File: src/rtl/seq_alu.sv
// seq_alu: sequential ALU with single-cycle arithmetic/logic ops and an optional shift-add multiplier.
// Define SEQ_ALU_MUL_EN to build the multiplier (opcode C); without it opcode C is reported as illegal.
module seq_alu #(
  parameter int unsigned WIDTH = 8
) (
  input  logic             clk,
  input  logic             rst,
  input  logic             start,
  input  logic [3:0]       op,
  input  logic [WIDTH-1:0] ac_in,
  input  logic [WIDTH-1:0] bus_in,
  output logic             busy,
  output logic             done,
  output logic [WIDTH-1:0] result,
  output logic [WIDTH-1:0] result_hi,
  output logic             flag_z,
  output logic             flag_n,
  output logic             flag_c,
  output logic             flag_v,
  output logic             err
);

  localparam int unsigned MSB = WIDTH - 1;

  localparam logic [3:0] OP_ADD  = 4'h0;
  localparam logic [3:0] OP_SUB  = 4'h1;
  localparam logic [3:0] OP_INC  = 4'h2;
  localparam logic [3:0] OP_ADC  = 4'h3;
  localparam logic [3:0] OP_AND  = 4'h4;
  localparam logic [3:0] OP_OR   = 4'h5;
  localparam logic [3:0] OP_XOR  = 4'h6;
  localparam logic [3:0] OP_NOT  = 4'h7;
  localparam logic [3:0] OP_PASS = 4'h8;
  localparam logic [3:0] OP_CLR  = 4'h9;
  localparam logic [3:0] OP_SHL  = 4'hA;
  localparam logic [3:0] OP_SHR  = 4'hB;

  logic [WIDTH-1:0] add_y;
  logic             add_cin;
  logic [WIDTH:0]   add_sum;
  logic [WIDTH-1:0] alu_res;
  logic             alu_c;
  logic             alu_v;
  logic             alu_legal;

  // Shared adder: SUB is A + ~B + 1, INC is A + 0 + 1, ADC feeds back the carry flag.
  always_comb begin
    add_y   = bus_in;
    add_cin = 1'b0;
    case (op)
      OP_SUB: begin
        add_y   = ~bus_in;
        add_cin = 1'b1;
      end
      OP_INC: begin
        add_y   = '0;
        add_cin = 1'b1;
      end
      OP_ADC:  add_cin = flag_c;
      default: ;
    endcase
    add_sum = {1'b0, ac_in} + {1'b0, add_y} + (WIDTH+1)'(add_cin);
  end

  // Single-cycle result and carry/overflow; unlisted opcodes are illegal here.
  always_comb begin
    alu_res   = '0;
    alu_c     = 1'b0;
    alu_v     = 1'b0;
    alu_legal = 1'b1;
    case (op)
      OP_ADD, OP_SUB, OP_INC, OP_ADC: begin
        alu_res = add_sum[MSB:0];
        alu_c   = add_sum[WIDTH];
        alu_v   = (ac_in[MSB] == add_y[MSB]) && (add_sum[MSB] != ac_in[MSB]);
      end
      OP_AND:  alu_res = ac_in & bus_in;
      OP_OR:   alu_res = ac_in | bus_in;
      OP_XOR:  alu_res = ac_in ^ bus_in;
      OP_NOT:  alu_res = ~ac_in;
      OP_PASS: alu_res = bus_in;
      OP_CLR:  alu_res = '0;
      OP_SHL: begin
        alu_res = {ac_in[MSB-1:0], 1'b0};
        alu_c   = ac_in[MSB];
      end
      OP_SHR: begin
        alu_res = {1'b0, ac_in[MSB:1]};
        alu_c   = ac_in[0];
      end
      default: alu_legal = 1'b0;
    endcase
  end

`ifdef SEQ_ALU_MUL_EN
  localparam logic [3:0]  OP_MUL = 4'hC;
  localparam int unsigned CNT_W  = $clog2(WIDTH);

  typedef enum logic {S_IDLE, S_MUL} state_t;

  state_t           state;
  logic [CNT_W-1:0] cnt;
  logic [WIDTH-1:0] mcand;
  logic [WIDTH-1:0] prod_hi;
  logic [WIDTH-1:0] prod_lo;
  logic [WIDTH:0]   mul_sum;
  logic [WIDTH-1:0] nxt_hi;
  logic [WIDTH-1:0] nxt_lo;

  // One shift-add step: prod_lo starts as the multiplier and is shifted out LSB first.
  always_comb begin
    mul_sum = {1'b0, prod_hi} + {1'b0, mcand & {WIDTH{prod_lo[0]}}};
    nxt_hi  = mul_sum[WIDTH:1];
    nxt_lo  = {mul_sum[0], prod_lo[MSB:1]};
  end
`else
  assign busy      = 1'b0;
  assign result_hi = '0;
`endif

  always_ff @(posedge clk) begin
    if (rst) begin
      done    <= 1'b0;
      err     <= 1'b0;
      result  <= '0;
      flag_z  <= 1'b0;
      flag_n  <= 1'b0;
      flag_c  <= 1'b0;
      flag_v  <= 1'b0;
`ifdef SEQ_ALU_MUL_EN
      state     <= S_IDLE;
      busy      <= 1'b0;
      cnt       <= '0;
      result_hi <= '0;
      mcand     <= '0;
      prod_hi   <= '0;
      prod_lo   <= '0;
`endif
    end else begin
      done <= 1'b0;
      err  <= 1'b0;
`ifdef SEQ_ALU_MUL_EN
      if (state == S_MUL) begin
        prod_hi <= nxt_hi;
        prod_lo <= nxt_lo;
        cnt     <= cnt + CNT_W'(1);
        // Last iteration: publish the product and return to IDLE in the same edge.
        if (cnt == CNT_W'(WIDTH - 1)) begin
          state     <= S_IDLE;
          busy      <= 1'b0;
          cnt       <= '0;
          done      <= 1'b1;
          result    <= nxt_lo;
          result_hi <= nxt_hi;
          flag_z    <= ~|{nxt_hi, nxt_lo};
          flag_n    <= nxt_hi[MSB];
          flag_c    <= |nxt_hi;
          flag_v    <= 1'b0;
        end
      end else
`endif
      if (start) begin
`ifdef SEQ_ALU_MUL_EN
        if (op == OP_MUL) begin
          state   <= S_MUL;
          busy    <= 1'b1;
          cnt     <= '0;
          mcand   <= ac_in;
          prod_hi <= '0;
          prod_lo <= bus_in;
        end else
`endif
        if (alu_legal) begin
          done   <= 1'b1;
          result <= alu_res;
          flag_z <= ~|alu_res;
          flag_n <= alu_res[MSB];
          flag_c <= alu_c;
          flag_v <= alu_v;
`ifdef SEQ_ALU_MUL_EN
          result_hi <= '0;
`endif
        end else begin
          done <= 1'b1;
          err  <= 1'b1;
        end
      end
    end
  end

endmodule

File: config.mk
export PLATFORM = asap7
export DESIGN_NAME = seq_alu
export DESIGN_NICKNAME = d
export VERILOG_FILES = /design/src/rtl/seq_alu.sv
export SDC_FILE = /design/constraint.sdc
export NUM_CORES = 1
export LEC_CHECK = 0
export BUFFER_PORTS_ARGS = -buffer_cell BUFx4_ASAP7_75t_R
export CORE_UTILIZATION = 52
export CORNER = WC
export CTS_BUF_LIST = BUFx16f_ASAP7_75t_R
export CTS_CLUSTER_DIAMETER = 10
export DETAILED_ROUTE_END_ITERATION = 8
export PLACE_DENSITY = 0.84
export REMOVE_ABC_BUFFERS = 1
export SLEW_MARGIN = 20
export SYNTH_ARGS = -nofsm -noshare
export SYNTH_HDL_FRONTEND = slang
export SYNTH_SLANG_ARGS = --single-unit
File: constraint.sdc
# times in ps, capacitances in fF
create_clock -name clk -period 860 [get_ports clk]
set_clock_uncertainty 15 [all_clocks]
set_input_delay 172 -clock clk [delete_from_list [all_inputs] [get_ports clk]]
set_output_delay 172 -clock clk [all_outputs]
set_load 1 [all_outputs]
== After elaboration in Yosys (flattened, before gate mapping) ==
Cells that the tools add are included.
Storage, ports and cells
  register bits: 14
  input bits: 23
  output and inout port bits: 23
  logic and storage cells: 45
Cells by class
  add/sub/neg operators: 2
  eq/ne operators: 13
  multiplexer cells: 8
  bitwise operators: 6
  reductions and logical operators: 9
Operator list (number)
  8-bit one-hot mux with 8 select lines: 1
  4-bit by 3-bit == test with 1-bit output (second input constant): 4
  4-bit == test (second input constant): 4
  8-bit NOT: 2
  8-bit one-hot mux with 2 select lines: 1
  12-bit OR reduction: 1
  8-bit by 8-bit adder with 9-bit output: 1
  9-bit by 1-bit adder with 9-bit output: 1
  8-bit bitwise AND: 1
  4-bit by 2-bit == test with 1-bit output (second input constant): 2
  8-bit bitwise OR: 1
  8-bit OR reduction: 1
  8-bit bitwise XOR: 1
  4-bit by 1-bit == test with 1-bit output (second input constant): 1
  4-bit logical NOT: 1
  1-bit two-way mux: 4
  2-bit OR reduction: 2
  4-bit OR reduction: 1
  1-bit one-hot mux with 3 select lines: 1
  1-bit one-hot mux with 2 select lines: 1
  2-bit AND reduction: 1
  1-bit == test: 1
  1-bit logical AND: 1
  1-bit logical NOT: 1
  2 further kinds: 2

== Depth between registers and ports, before layout ==
Gate-level depths: netlist (run 1).
  depth in word-level cells: 7
  mapped depth: 15

== Worst setup path before layout (run 1) ==
No wires, ideal clock.
  path type: input port to flip-flop
  from: in op[0]
  to: reg flag_z
  library setup time: 28.6 ps
  arrival time: 842.9 ps
  setup slack: -26.5 ps
  stages on the path: 15
  buffers on the path: 3
  cell sequence: BUFx3 BUFx2 BUFx2 AND3x1 AO21x1 AOI22x1 FAx1 FAx1 INVx1 AO221x1 OR4x1 NOR3x1 AND3x1 AND5x1 AO31x2
On the way
  longest elaborated chain between the ends: 7
  elaborated cells on any way between the ends: 24
RTL lines
  start, declared: line 9  | input logic [3:0] op,
  4-bit by 2-bit == test with 1-bit output or 4-bit by 1-bit == test with 1-bit output (tied branches): line 50, 71
  8-bit one-hot mux with 2 select lines or 2-bit OR reduction (tied branches)
  8-bit by 8-bit adder with 9-bit output or 1-bit one-hot mux with 2 select lines (tied branches): line 62, 50
  9-bit by 1-bit adder with 9-bit output: line 62  | add_sum = {1'b0, ac_in} + {1'b0, add_y} + (WIDTH+1)'(add_cin);
  8-bit one-hot mux with 8 select lines: line 71  | case (op)
  8-bit OR reduction: line 176  | flag_z <= ~|alu_res;
  1-bit logical NOT: line 176
  end signal, assigned: line 176
  end, declared: line 16  | output logic flag_z,
Several ways; a longest one is shown, not always the timed one.
A chain may end at the register's enable or synchronous reset.

== Worst setup path after layout (run 1) ==
  from: in op[3]
  to: reg flag_z
Same word-level chain as after synthesis.

==> flow_summary.ini, run 1 <==
[clock_network]
clockBufferDepth = 2
ctsRootBufferMaster = BUFx16f
cts_tree = built
clk_latency_ps = 49
clk_pin_slew_ps = 12
ctsResizeCount = 0
ctsHoldBuffers = 0
cts_sinks = 13
cts_buffers = 3
postCtsSetupBuffers = 0
cts_max_level = 1

[job]
cap_violations = 0

[setup_path]
worstPathRequired_ps = 874
path_class = in -> reg
critPathMaxStageDelay_ps = 93
worstPathBufferInverterCount = 2
setup.worst_path.end_class = flip-flop
cpLargestDelayFamily = simple AND/OR/NAND/NOR gates
worstPathCellList = BUFx4, NOR2x1, AND3x1, AO21x1, AOI22x1, FAx1, FAx1, INVx1, AO221x1, OR4x1, NOR3x1, AND3x1, AND5x1, AO31x2
r2r-start = flag_c
rr_worst_depth = 11
reg2reg_setup_slack_ps = 213
start_kind = input pin
path_max_fanout = 9
cpMaxStageDelayCell = FAx1
worst_ep_arrival_time_ps = 779
regToRegEndpoint = flag_z

[sta]
period_needed_ps = 764
slew_headroom_pct = 44.7
setup_viol = 0
setup_tns_ps = 0
fmax_mhz = 1310
worst_slew_pin_slew_ps = 177
finalHoldViolCount = 0
slew_violations = 0
period_share_pct = 88.9
rsz0062_at_grt = false
fin_hold_ws_ps = 73.3

[logic_synthesis]
post_synth_num_cell_types = 42
async_flop_share_pct = 0
seq_area_frac_synth_pct = 11.4
synth.top_cell.area_share_pct = 11.4
synth_seq_cells = 13
netlist.top_cell.by_area = DFFHQNx1
synth_area_um2 = 33.1
synth_cells = 312
yosysWarnings = 1
synthFlopType = DFFHQNx1
ys_top_cells_by_area = DFFHQNx1 11%, NAND2x1 7.4%, OA211x2 6.7%
postSynthAreaPerCell_um2 = 0.106

[drt]
first_pass_iters = 4
vias_per_cell = 7.53
ant_nets = 0
wl_per_cell_um = 1.89
drt_iter0_drc = 81
num_vias = 2946
wirelength_um = 740
drc = 0

[cells_and_area]
fillers = 342
final_layout_size_suffix_gt1_share_pct = 36.9
final_cell_mix = 36 x BUFx4, 33 x INVx1, 28 x NAND2x1, 25 x AO21x1, 21 x AND2x2
final_nets = 359
syn2layout_area_growth_pct = 13.7
fin_area_um2 = 37.7
num_antenna_cells = 0
final_common_cell = BUFx4
seqCellArea_um2 = 3.79
multi_input_area_um2 = 25.0
fin_cells = 391

[floorplanning]
rows = 29
ios = 46
die_x_um = 9.98
start_util_pct = 53.3
die_area_um2 = 99.6
core_um2 = 62.2
die_y_um = 9.98

[grt]
grt_pass1_vias = 2576
globalRouteOverflowTotal = 0
grt_pass1_wl_um = 1180
grt_max_degree = 20
grt_util_all_layers_pct = 8.95

[power_and_ir_drop]
clkPwrFrac_pct = 32.8
power_uw = 76.5
sw_frac_of_total_pct = 32.0
p_int_uw = 51.5
p_per_area_mw_per_mm2 = 2030
seqPwrFrac_pct = 21.2
comb_power_share_pct = 46.0
p_leak_uw = 0.427
switchingPower_uw = 24.5
ir_drop_uv = 816

[placed_design]
dpl_cell_area_um2 = 36.7
post-place-cells = 387
io_buffers = 36
gp_congestion = 0.572
dp_hpwl_um = 577

[worst_hold_path]
hp-start = result[6]
whs_endpoint = result[6]
min_path_type = reg -> reg
holdPathStages = 1

[outcome]
status = finished clean
-- power by group through the flow --
stage               logic, uW  registers (uW)  clock network [uW]
CTS                      34.9            16.2                25.1
detailed placement       34.8            16.5                   0
global route             36.5            16.2                25.7
finish                   35.2            16.2                25.1
floorplan                24.7            16.4                   0
global placement         34.3            16.4                   0
-- state kept, by name, indices dropped and copies added (netlist names) --
signal	count
flag_v	1
err	1
flag_z	1
result	8
flag_c	1
done	1
-- synthesized netlist by cell type, types with 2 or more instances --
| master | number |
|---|---|
| AND2x2 | 21 |
| AND3x1 | 19 |
| AND4x1 | 4 |
| AO21x1 | 25 |
| AO221x1 | 6 |
| AO22x1 | 3 |
| AO32x1 | 7 |
| AOI211x1 | 4 |
| AOI21x1 | 12 |
| AOI221x1 | 3 |
| AOI22x1 | 2 |
| BUFx2 | 30 |
| BUFx3 | 4 |
| BUFx6f | 2 |
| DFFHQNx1 | 13 |
| FAx1 | 2 |
| INVx1 | 32 |
| MAJx2 | 7 |
| NAND2x1 | 28 |
| NOR2x1 | 10 |
| NOR3x1 | 4 |
| OA211x2 | 19 |
| OA21x2 | 8 |
| OA31x2 | 2 |
| OAI21x1 | 3 |
| OR2x2 | 4 |
| OR3x1 | 16 |
| OR4x1 | 4 |
| XNOR2x2 | 5 |
-- metrics by stage --
stage | setup WS [ps] | util [%]
4_1_cts | 102 | 60.6
5_1_grt | 76.8 | 60.6
2_1_floorplan | 45.5 | -
3_3_place_gp | 56.5 | 59.0
3_5_place_dp | 44.6 | 59.0
6_report | 95.7 | 60.6
-- final cells by class --
cell class                      instances  share of cell area, %
Clock inverter                          1                  0.116
Timing Repair Buffer                   45                   11.5
Clock buffer                            3                   2.55
Sequential cell                        13                   10.1
Inverter                               33                   3.91
Tap cell                               58                   4.49
Tie cell                                9                   1.04
Multi-Input combinational cell        229                   66.3
-- worst max path at each step --
stage / start / end / slack, ps / cells past startpoint
finish: op[3] / flag_z / 96 / 14
global route: op[3] / flag_z / 77 / 14
CTS: op[3] / flag_z / 102 / 14
detailed placement: op[3] / flag_z / 45 / 14
global placement: op[3] / flag_z / 56 / 14
floorplan: op[3] / flag_z / 45 / 13
-- cells by family (layout without fill, tap and decap cells) --
kind of cell    Yosys count  after routing  synth area share (%)
compound gates           98             98                  35.7
xor+xnor                  6              6                  2.90
fa+ha+maj                 9              9                  4.01
buf+inv                  69             82                  13.0
flops                    13             13                  11.4
other cells               1              9                 0.132
simple gates            116            116                  32.8
-- routing by layer --
| metal | global-route usage, % | routed length (um) |
|---|---|---|
| M7 | 0 | 0 |
| M3 | 18.4 | 371 |
| M5 | 2.19 | 20 |
| M4 | 2.01 | 99 |
| M6 | 0 | 0 |
| M2 | 20.6 | 250 |
Note: power is estimated with default switching activity, not from simulation.
==> inputs of run 2 (changes only) <==
==> constraint.sdc (replaced) <==
# times in ps, capacitances in fF
create_clock -name clk -period 860 [get_ports clk]
set_clock_uncertainty 15 [all_clocks]
set_input_delay 129 -clock clk [delete_from_list [all_inputs] [get_ports clk]]
set_output_delay 129 -clock clk [all_outputs]
set_load 1 [all_outputs]
==> flow_summary.ini, run 2 (synthesized netlist as in run 1, its figures left out) <==
[sta]
period_needed_ps = 757
worst_slew_pin_slew_ps = 170
slew_violations = 0
fmax_mhz = 1320
period_share_pct = 88.0
rsz0062_at_grt = false
setup_viol = 0
finalHoldViolCount = 0
setup_tns_ps = 0
slew_headroom_pct = 47.0

[floorplanning]
ios = 46
die_y_um = 9.98
die_area_um2 = 99.6
core_um2 = 62.2
die_x_um = 9.98
rows = 29
start_util_pct = 53.3

[grt]
globalRouteOverflowTotal = 0
grt_pass1_wl_um = 1160
grt_max_degree = 30
grt_util_all_layers_pct = 8.68
grt_pass1_vias = 2546

[setup_path]
worst_ep_arrival_time_ps = 771
crit_cells = 12
start_kind = input pin
crit_top_cell = FAx1
cpMaxStageDelayCell = FAx1
worstPathRequired_ps = 874
r2r-start = flag_c
worstPathCellList = BUFx4, NOR2x1, OR3x1, FAx1, FAx1, INVx1, AO221x1, OR4x1, NOR3x1, AND3x1, AND5x1, AO31x2
worstPathBufferInverterCount = 2
cpLargestDelayFamily = simple AND/OR/NAND/NOR gates
rr_worst_depth = 11
reg2reg_setup_slack_ps = 190
path_max_fanout = 29
critPathMaxStageDelay_ps = 102
critPathLaunch = op[0]
path_class = in -> reg
setup.worst_path.end_class = flip-flop
regToRegEndpoint = flag_z

[drt]
highest_layer = M5
vias_per_cell = 7.47
first_pass_iters = 4
wl_m2_um = 253
drc = 0
num_vias = 2892
dr_wl_m4_um = 87
drt_iter0_drc = 90
wirelength_um = 703
wl_per_cell_um = 1.82
wl_m3_um = 338
ant_nets = 0

[clock_network]
clockBufferDepth = 2
postCtsSetupBuffers = 0
clk_latency_ps = 49
ctsResizeCount = 0
cts_buffers = 3
cts_tree = built
clk_pin_slew_ps = 12
cts_sinks = 13
ctsRootBufferMaster = BUFx16f
ctsHoldBuffers = 0
cts_max_level = 1

[placed_design]
post-place-cells = 383
dp_hpwl_um = 542
gp_congestion = 0.536
dpl_cell_area_um2 = 36.4
io_buffers = 36

[worst_hold_path]
whs_endpoint = result[6]
min_path_type = reg -> reg
hp-start = result[6]
holdPathStages = 1

[cells_and_area]
fin_area_um2 = 37.4
largest-register = result
final_nets = 355
final_core_util_pct = 60.1
final_layout_size_suffix_gt1_share_pct = 36.2
final_common_cell = BUFx4
final_cell_mix = 36 x BUFx4, 33 x INVx1, 28 x NAND2x1, 25 x AO21x1, 21 x AND2x2
num_antenna_cells = 0
largest_reg_flops = 8
fin_cells = 387
syn2layout_area_growth_pct = 12.9

[power_and_ir_drop]
ir_drop_uv = 810
power_uw = 75.9
p_leak_uw = 0.423
p_per_area_mw_per_mm2 = 2030

[outcome]
status = finished clean

[job]
cap_violations = 0
[run 2: changes by cell type in the layout (fill, tap and decap cells not counted)]
cell   previous run  this run
BUFx2             9         5
[run 2: worst max path at each step]
| stage | end | slack, ps |
|---|---|---|
| 2_1_floorplan | flag_z | 88 |
| 3_3_place_gp | flag_z | 67 |
| 3_5_place_dp | flag_z | 54 |
| 4_1_cts | flag_z | 111 |
| 5_1_grt | flag_z | 87 |
| 6_report | flag_z | 103 |
[run 2: through the flow]
stage | hold slack [ps] | setup WS (ps)
CTS | 71.5 | 111
global placement | 70.7 | 67.4
global route | 77.4 | 86.8
floorplan | 66.8 | 88.5
detailed placement | 70.1 | 53.7
finish | 71.4 | 103
[run 2: area by class of cell]
| class | instances | area (um2) |
|---|---|---|
| inverters | 33 | 1.47 |
| multi-input cells | 229 | 25.0 |
| fillers | 346 | 24.8 |
| clock buffers | 3 | 0.962 |
| tie cells | 9 | 0.394 |
| well taps | 58 | 1.69 |
| flip-flops and latches | 13 | 3.79 |
| repair buffers | 41 | 4.04 |
| clock inverters | 1 | 0.0437 |
[run 2: routing by layer]
layer | track usage (%) | vias up
M1 | - | 1123
M6 | 0 | 0
M4 | 2.26 | 30
M2 | 20.7 | 1535
M7 | 0 | -
M3 | 16.9 | 204
M5 | 2.10 | 0
[run 2: where the power goes]
part	total, uW	switching, uW	internal (uW)
Sequential	16.2	0.561	15.6
Combinational	34.7	17.6	16.8
Clock	24.9	5.95	19.0
==> inputs of run 3 (changes only) <==
- CORE_UTILIZATION: 52 -> 34
- PLACE_DENSITY: 0.84 -> 0.62
==> flow_summary.ini, run 3 (synthesized netlist as in run 1, its figures left out) <==
[sta]
worst_slew_pin_slew_ps = 166
setup_tns_ps = 0
slew_violations = 0
rsz0062_at_grt = false
fmax_mhz = 1360
slew_headroom_pct = 48.0
period_needed_ps = 735
finalHoldViolCount = 0
setup_viol = 0
period_share_pct = 85.5

[power_and_ir_drop]
sw_frac_of_total_pct = 31.8
ir_drop_uv = 1450
p_leak_uw = 0.424
clkPwrFrac_pct = 32.9
comb_power_share_pct = 45.8
p_int_uw = 51.4
seqPwrFrac_pct = 21.3
p_per_area_mw_per_mm2 = 2010
switchingPower_uw = 24.2

[clock_network]
cts_sinks = 13
ctsResizeCount = 0
cts_tree = built
clk_pin_slew_ps = 12
cts_buffers = 3
clk_latency_ps = 48
clockBufferDepth = 2
postCtsSetupBuffers = 0
ctsHoldBuffers = 0
ctsRootBufferMaster = BUFx16f
cts_max_level = 1

[grt]
grt_max_degree = 23
grt_util_all_layers_pct = 6.50
grt_pass1_vias = 2543
globalRouteOverflowTotal = 0
grt_pass1_wl_um = 1200

[drt]
drc = 0
wl_per_cell_um = 1.87
wirelength_um = 753
num_vias = 2790
first_pass_iters = 4
ant_nets = 0
drt_iter0_drc = 82
vias_per_cell = 6.94

[floorplanning]
ios = 46
core_um2 = 95.5
rows = 36
die_area_um2 = 141
start_util_pct = 34.7
die_y_um = 11.9
die_x_um = 11.9

[setup_path]
critPathMaxStageDelay_ps = 101
setup.worst_path.end_class = flip-flop
worst_ep_arrival_time_ps = 749
path_max_fanout = 9
worstPathRequired_ps = 874
path_class = in -> reg
cpLargestDelayFamily = simple AND/OR/NAND/NOR gates
worstPathBufferInverterCount = 2
reg2reg_setup_slack_ps = 194
worstPathCellList = BUFx4, NOR2x1, AND3x1, AO21x1, AOI22x1, FAx1, FAx1, INVx1, AO221x1, OR4x1, NOR3x1, AND3x1, AND5x1, AO31x2
cpMaxStageDelayCell = FAx1
start_kind = input pin

[cells_and_area]
final_cell_mix = 36 x BUFx4, 33 x INVx1, 28 x NAND2x1, 25 x AO21x1, 21 x AND2x2
largest_reg_flops = 8
fillers = 522
syn2layout_area_growth_pct = 14.3
final_common_cell = BUFx4
num_antenna_cells = 0
largest-register = result
fin_cells = 402
final_nets = 356
final_core_util_pct = 39.6
final_layout_size_suffix_gt1_share_pct = 36.4

[placed_design]
io_buffers = 36
dp_hpwl_um = 592
post-place-cells = 398
gp_congestion = 0.551

[worst_hold_path]
min_path_type = reg -> reg

[outcome]
status = finished clean

[job]
cap_violations = 0
[run 3: worst paths after layout]
path                                   to      start  cells after the start
worst max-delay path               flag_z      op[3]                     14
worst min-delay path            result[6]  result[6]                      1
worst max register to register     flag_z     flag_c                     11
worst min register to register  result[6]  result[6]                      1
[run 3: power by group through the flow]
stage          Combinational, uW  Clock (uW)  Sequential, uW
5_1_grt                     36.6        25.7            16.2
6_report                    34.8        25.0            16.2
2_1_floorplan               24.7           0            16.4
3_3_place_gp                34.6           0            16.5
4_1_cts                     34.9        25.1            16.2
3_5_place_dp                34.8           0            16.5
[run 3: metrics by stage]
step                      power (uW)  worst slack, ps  hold WS (ps)  instance area (um2)
after global placement          51.1             74.6          70.5                 36.9
after global routing            78.6              108          74.5                 37.9
after CTS                       76.2              125          71.9                 37.9
final                           76.0              125          70.6                 37.9
after detailed placement        51.3             70.4          70.9                 36.9
after floorplan                 41.1             88.5          66.8                 30.6
[run 3: layout make-up]
class | instances | area [um2] | area share (%)
Tie cell | 9 | 0.394 | 1.04
Clock inverter | 1 | 0.0437 | 0.116
Sequential cell | 13 | 3.79 | 10.0
Timing Repair Buffer | 42 | 4.11 | 10.9
Multi-Input combinational cell | 229 | 25.0 | 66.0
Inverter | 33 | 1.47 | 3.89
Tap cell | 72 | 2.10 | 5.54
Clock buffer | 3 | 0.962 | 2.54
[run 3: routing by layer]
metal | global-route usage (%) | wire (um)
M2 | 16.1 | 319
M3 | 12.7 | 350
M4 | 1.22 | 57
M5 | 1.54 | 25
M6 | 0 | 0
M7 | 0 | 0
[run 3: worst reg2reg max path, stage delays in order (launching register included)]
cell and delay (ps):
DFFHQNx1 91, AND3x1 34, OR3x1 51, FAx1 67, FAx1 101, INVx1 20, AO221x1 46, OR4x1 64
NOR3x1 22, AND3x1 39, AND5x1 65, AO31x2 33
